==> src/rtl/regpair_file_param.sv <==
// 8085 register-pair file: byte access, address latch, incdec writeback, XCHG.
// Pairs default to BC, DE, HL, WZ, PC, SP at indices 0..5.
module regpair_file_param #(
  parameter int WIDTH  = 8,
  parameter int NPAIRS = 6,
  parameter int SEL_W  = $clog2(NPAIRS),
  parameter int IDX_DE = 1,
  parameter int IDX_HL = 2
) (
  input  logic               clk,
  input  logic               rst,
  input  logic               op_valid,
  input  logic [2:0]         op,
  input  logic [SEL_W-1:0]   sel,
  input  logic               dec,
  input  logic [WIDTH-1:0]   data_in,
  output logic               op_ready,
  output logic [WIDTH-1:0]   data_out,
  output logic               data_oe,
  output logic [2*WIDTH-1:0] addr_out,
  output logic               err
);

  localparam int PW = 2 * WIDTH;
  localparam logic [SEL_W-1:0] DE = SEL_W'(IDX_DE);
  localparam logic [SEL_W-1:0] HL = SEL_W'(IDX_HL);

  typedef enum logic [2:0] {
    OP_NOP,
    OP_WR_LO,
    OP_WR_HI,
    OP_RD_LO,
    OP_RD_HI,
    OP_LD_ADDR,
    OP_INCDEC,
    OP_XCHG
  } op_e;

  typedef enum logic {
    S_IDLE,
    S_WB
  } state_e;

  state_e           state_q;
  state_e           state_d;
  op_e              cmd;
  logic             accept;
  logic             sel_ok;
  logic [PW-1:0]    sel_val;
  logic [PW-1:0]    pair_q [NPAIRS];
  logic [PW-1:0]    addr_q;
  logic [PW-1:0]    incdec_q;
  logic [SEL_W-1:0] wb_sel_q;

  assign cmd      = op_e'(op);
  assign op_ready = (state_q == S_IDLE);
  assign accept   = op_valid && op_ready;
  assign sel_ok   = (32'(sel) < NPAIRS);
  assign addr_out = addr_q;

  always_comb begin
    sel_val = '0;
    if (sel_ok) sel_val = pair_q[sel];
  end

  always_ff @(posedge clk or negedge rst) begin
    if (!rst) state_q <= S_IDLE;
    else      state_q <= state_d;
  end

  always_comb begin
    state_d = state_q;
    unique case (state_q)
      S_IDLE: begin
        if (accept && cmd == OP_INCDEC && sel_ok)
          state_d = S_WB;
      end
      S_WB:    state_d = S_IDLE;
      default: state_d = S_IDLE;
    endcase
  end

  // Bad sel squashes ops 1-6; XCHG ignores sel
  always_ff @(posedge clk or negedge rst) begin
    if (!rst) begin
      for (int i = 0; i < NPAIRS; i++)
        pair_q[i] <= '0;
      addr_q   <= '0;
      incdec_q <= '0;
      wb_sel_q <= '0;
      data_out <= '0;
      data_oe  <= 1'b0;
      err      <= 1'b0;
    end else begin
      data_oe <= 1'b0;
      err     <= 1'b0;
      if (state_q == S_WB)
        pair_q[wb_sel_q] <= incdec_q;
      if (accept) begin
        unique case (cmd)
          OP_WR_LO: begin
            if (sel_ok) pair_q[sel][WIDTH-1:0] <= data_in;
          end
          OP_WR_HI: begin
            if (sel_ok) pair_q[sel][PW-1:WIDTH] <= data_in;
          end
          OP_RD_LO: begin
            if (sel_ok) begin
              data_out <= sel_val[WIDTH-1:0];
              data_oe  <= 1'b1;
            end
          end
          OP_RD_HI: begin
            if (sel_ok) begin
              data_out <= sel_val[PW-1:WIDTH];
              data_oe  <= 1'b1;
            end
          end
          OP_LD_ADDR: begin
            if (sel_ok) addr_q <= sel_val;
          end
          OP_INCDEC: begin
            if (sel_ok) begin
              addr_q   <= sel_val;
              wb_sel_q <= sel;
              incdec_q <= dec ? sel_val - PW'(1)
                              : sel_val + PW'(1);
            end
          end
          OP_XCHG: begin
            pair_q[DE] <= pair_q[HL];
            pair_q[HL] <= pair_q[DE];
          end
          default: ;
        endcase
        if (!sel_ok && cmd != OP_NOP && cmd != OP_XCHG)
          err <= 1'b1;
      end
    end
  end

endmodule
==> config.mk <==
export PLATFORM = ihp-sg13g2
export DESIGN_NAME = regpair_file_param
export DESIGN_NICKNAME = d
export VERILOG_FILES = /design/src/rtl/regpair_file_param.sv
export SDC_FILE = /design/constraint.sdc
export NUM_CORES = 1
export LEC_CHECK = 0
export BUFFER_PORTS_ARGS = -buffer_cell sg13g2_buf_1
export CORE_MARGIN = 20
export CORE_UTILIZATION = 30
export DETAILED_ROUTE_END_ITERATION = 8
export PLACE_DENSITY_LB_ADDON = 0.05
export SYNTH_ARGS = -nofsm -noshare
export SYNTH_HDL_FRONTEND = slang
export SYNTH_SLANG_ARGS = --single-unit
==> constraint.sdc <==
create_clock -name clk -period 3 [get_ports clk]
set_input_delay 0.15 -clock clk [delete_from_list [all_inputs] [get_ports clk]]
set_output_delay 0.15 -clock clk [all_outputs]
set_load 0.02 [all_outputs]
==> metrics <==
Routed WL 43,200 um; element type at the critical path start primary input; post-synthesis instance total 1,017; clock buffer depth 3; peak supply drop around 6 mV; post-CTS setup buffer count 0; Die Height ~270 um; Leak Pwr between 2 and 2.5 uW; most used cell along the critical path buf_1; Tightest Pin Transition 0.775 ns; number of hold buffers added after CTS 0; Worst EP required between 3 and 4 ns; largest stage delay on the critical path about 0.23 ns; type of the worst min-delay path in -> reg; chip width approximately 270 um; Synth top area share between 40% and 50%; critical path data arrival time ~2.3 ns; maximum capacitance violations 0; PwrDens around 430 nW/um^2; total grt overflow 0; unrepaired setup endpoints after global routing false; failing checks fanout limit; die area between 70,000 and 80,000 um^2; DR WL/cell about 38 um; post-route minimum period about 2.0 ns; GP Congestion slightly below 0.5; post-cts resize count 0; H-tree levels 5; Initial Utilization between 30% and 40%; via/cell ratio around 6.8; Compound-Gate Fraction of Synth Area approximately a fifth; CP Capture Type register; clock buffer count from CTS 49; initial antenna violation count 0; Setup CP Type in -> reg; DR pass1 iterations 5; CTS root buf buf_8; max-fanout violation count 1; synth warn 1; first-pass GRT wire length roughly 62,000 um; Yosys top cell by area dfrbpq_1; vias in the first global route around 7,900; hpwl dp around 34,000 um; via count of the routed design around 7,700; total global-route track usage 7.84%; Post-Route Setup TNS 0 ns; Synth Flop Type dfrbpq_1; XOR/XNOR share of the synthesized area ~1.5%; DRC Markers 0; largest net degree at the start of global routing 17; headroom to the max-slew limit approximately 70%; Sink Count ~140; Well Taps 0; Ports 45; fill count roughly 3,400; mux contribution to synthesized area about 8.5%; Post-Syn Area about 16,000 um^2; worst-path fanout max 8; Synth area leaders dfrbpq_1, mux2_1, o21ai_1, a21oi_1, nand2_1; skew final 0.0135 ns; FF+latch count, synth ~140; clock latency at the later pin of the worst-skew pair around 0.38 ns; Seq/Total Area, Yosys 44.5%; CTS tree done; simple-gate share of the synthesized area 19.1%; mean post-synth cell area 15.4 um^2; slowest CP cell buf_1; Final Cycle Share 66.1%; final setup violation count 0; DR iter-0 viols around 370; Final nets roughly 1,100; Port-buffer cells 44; Cell Rows a little under 60; total nets after synthesis between 1,000 and 1,500; Post-DP Area between 15,000 and 20,000 um^2; CTS clk-pin slew, worst paths roughly 0.03 ns; CP cell instances buf_1, buf_1, buf_1, buf_1, mux2_1, a221oi_1, a21o_1, nand3_1, nor4_2, mux2_1, o21ai_1, and2_1; post-synthesis cell type count 35; status finished with violations; antenna cells 0; post-route ant nets 0; share of cells above drive strength 1 under 10%; combinational family with the most area after synthesis compound AO/OA/AOI/OAI gates; Final Hold Vio Count 0; fmax approximately 0.50 GHz; Layout area overhead 11.4%; Final Instance Area roughly 17,000 um^2; Core Area 50,800 um^2; fin. max-slew vios 0
area by class of cell:
type | count | area [um^2] | share of cell area (%)
Clock buffer | 49 | 1500 | 8.64
Clock inverter | 14 | 76.2 | 0.438
Inverter | 14 | 78.0 | 0.448
Multi-Input combinational cell | 746 | 7560 | 43.4
Sequential cell | 142 | 6960 | 39.9
Timing Repair Buffer | 169 | 1240 | 7.15
through the flow:
| step | std cells | utilization [%] | worst slack [ns] | power (uW) | hold slack [ns] |
|---|---|---|---|---|---|
| 4_1_cts | 1134 | 34.3 | 1.05 | 7590 | 0.0431 |
| 3_3_place_gp | 1071 | 31.1 | 0.675 | 5270 | 0.271 |
| 2_1_floorplan | 1017 | - | 1.38 | 4710 | 0.247 |
| 6_report | 1134 | 34.3 | 1.02 | 7550 | 0.0649 |
| 3_5_place_dp | 1071 | 31.1 | 0.637 | 5230 | 0.275 |
| 5_1_grt | 1134 | 34.3 | 0.835 | 7900 | 0.0637 |
report_power, final:
group	internal [uW]	switching, uW
sequential	3420	426
clock	1600	753
combinational	638	718
flip-flops by register name (all words and copies together) (netlist names):
register / flops
addr_out: 16
incdec_q: 16
err: 1
pair_q: 96
state_q: 1
wb_sel_q: 3
data_oe: 1
data_out: 8
placed cells by master (no fill, tap or decap), types with 4 or more instances in the layout:
cell	count
a21oi_1	109
nor2_1	43
nor3_1	12
and3_1	5
nand3_1	20
nand2_1	134
buf_16	16
nand2b_1	11
and2_1	21
nor2b_1	78
a21o_1	6
nor4_2	4
buf_2	6
xnor2_1	14
a22oi_1	62
a221oi_1	13
mux2_1	71
buf_8	33
inv_1	27
buf_1	162
nand3b_1	8
o21ai_1	119
dfrbpq_1	142
critical path: cells and delay by family:
kind                   cells  cell delay [ns]
AOI/OAI and AO/OA          3             0.43
buffers and inverters      4             0.80
muxes                      2             0.42
and+or+nand+nor            3             0.43
synthesized netlist by cell type, drive strengths merged, types with 8 or more instances:
| cell type | number |
|---|---|
| nand2 | 134 |
| a21oi | 109 |
| nor2 | 43 |
| a221oi | 13 |
| nand3b | 8 |
| a22oi | 62 |
| nor2b | 80 |
| xnor2 | 14 |
| dfrbpq | 142 |
| mux2 | 71 |
| inv | 14 |
| buf | 115 |
| and2 | 21 |
| nand3 | 20 |
| nand2b | 11 |
| nor3 | 13 |
| o21ai | 119 |
path summary, 6_finish.rpt:
kind,startpoint,endpoint,slack [ns],cells after the start
setup / recovery,sel[1],incdec_q[15],1.02,12
hold / removal,data_in[0],pair_q[8],0.06,3
setup reg to reg,pair_q[71],incdec_q[15],1.15,7
hold reg to reg,data_out[1],data_out[1],0.28,2
max in group asynchronous,rst,incdec_q[1],2.06,4
min in group asynchronous,rst,pair_q[58],0.13,1
metal layers:
metal | wire length, um | vias up | part of all wire [%] | GRT usage (%)
Metal2 | 20600 | 3779 | 48 | 17.2
Metal3 | 22000 | 106 | 51 | 14.4
Metal4 | 604 | 0 | 1.4 | 0
Metal5 | 0 | - | 0 | 0
Metal1 | - | 3864 | - | -
cell families (layout without fill, tap and decap cells):
kind of cell	Yosys count	count (layout)
DFF	142	142
buffers and inverters	129	246
and+or+nand+nor	349	349
muxes	72	72
xor gates and xnor gates	16	16
AOI/OAI and AO/OA	309	309
No activity file was read; power rests on OpenSTA's default activity.
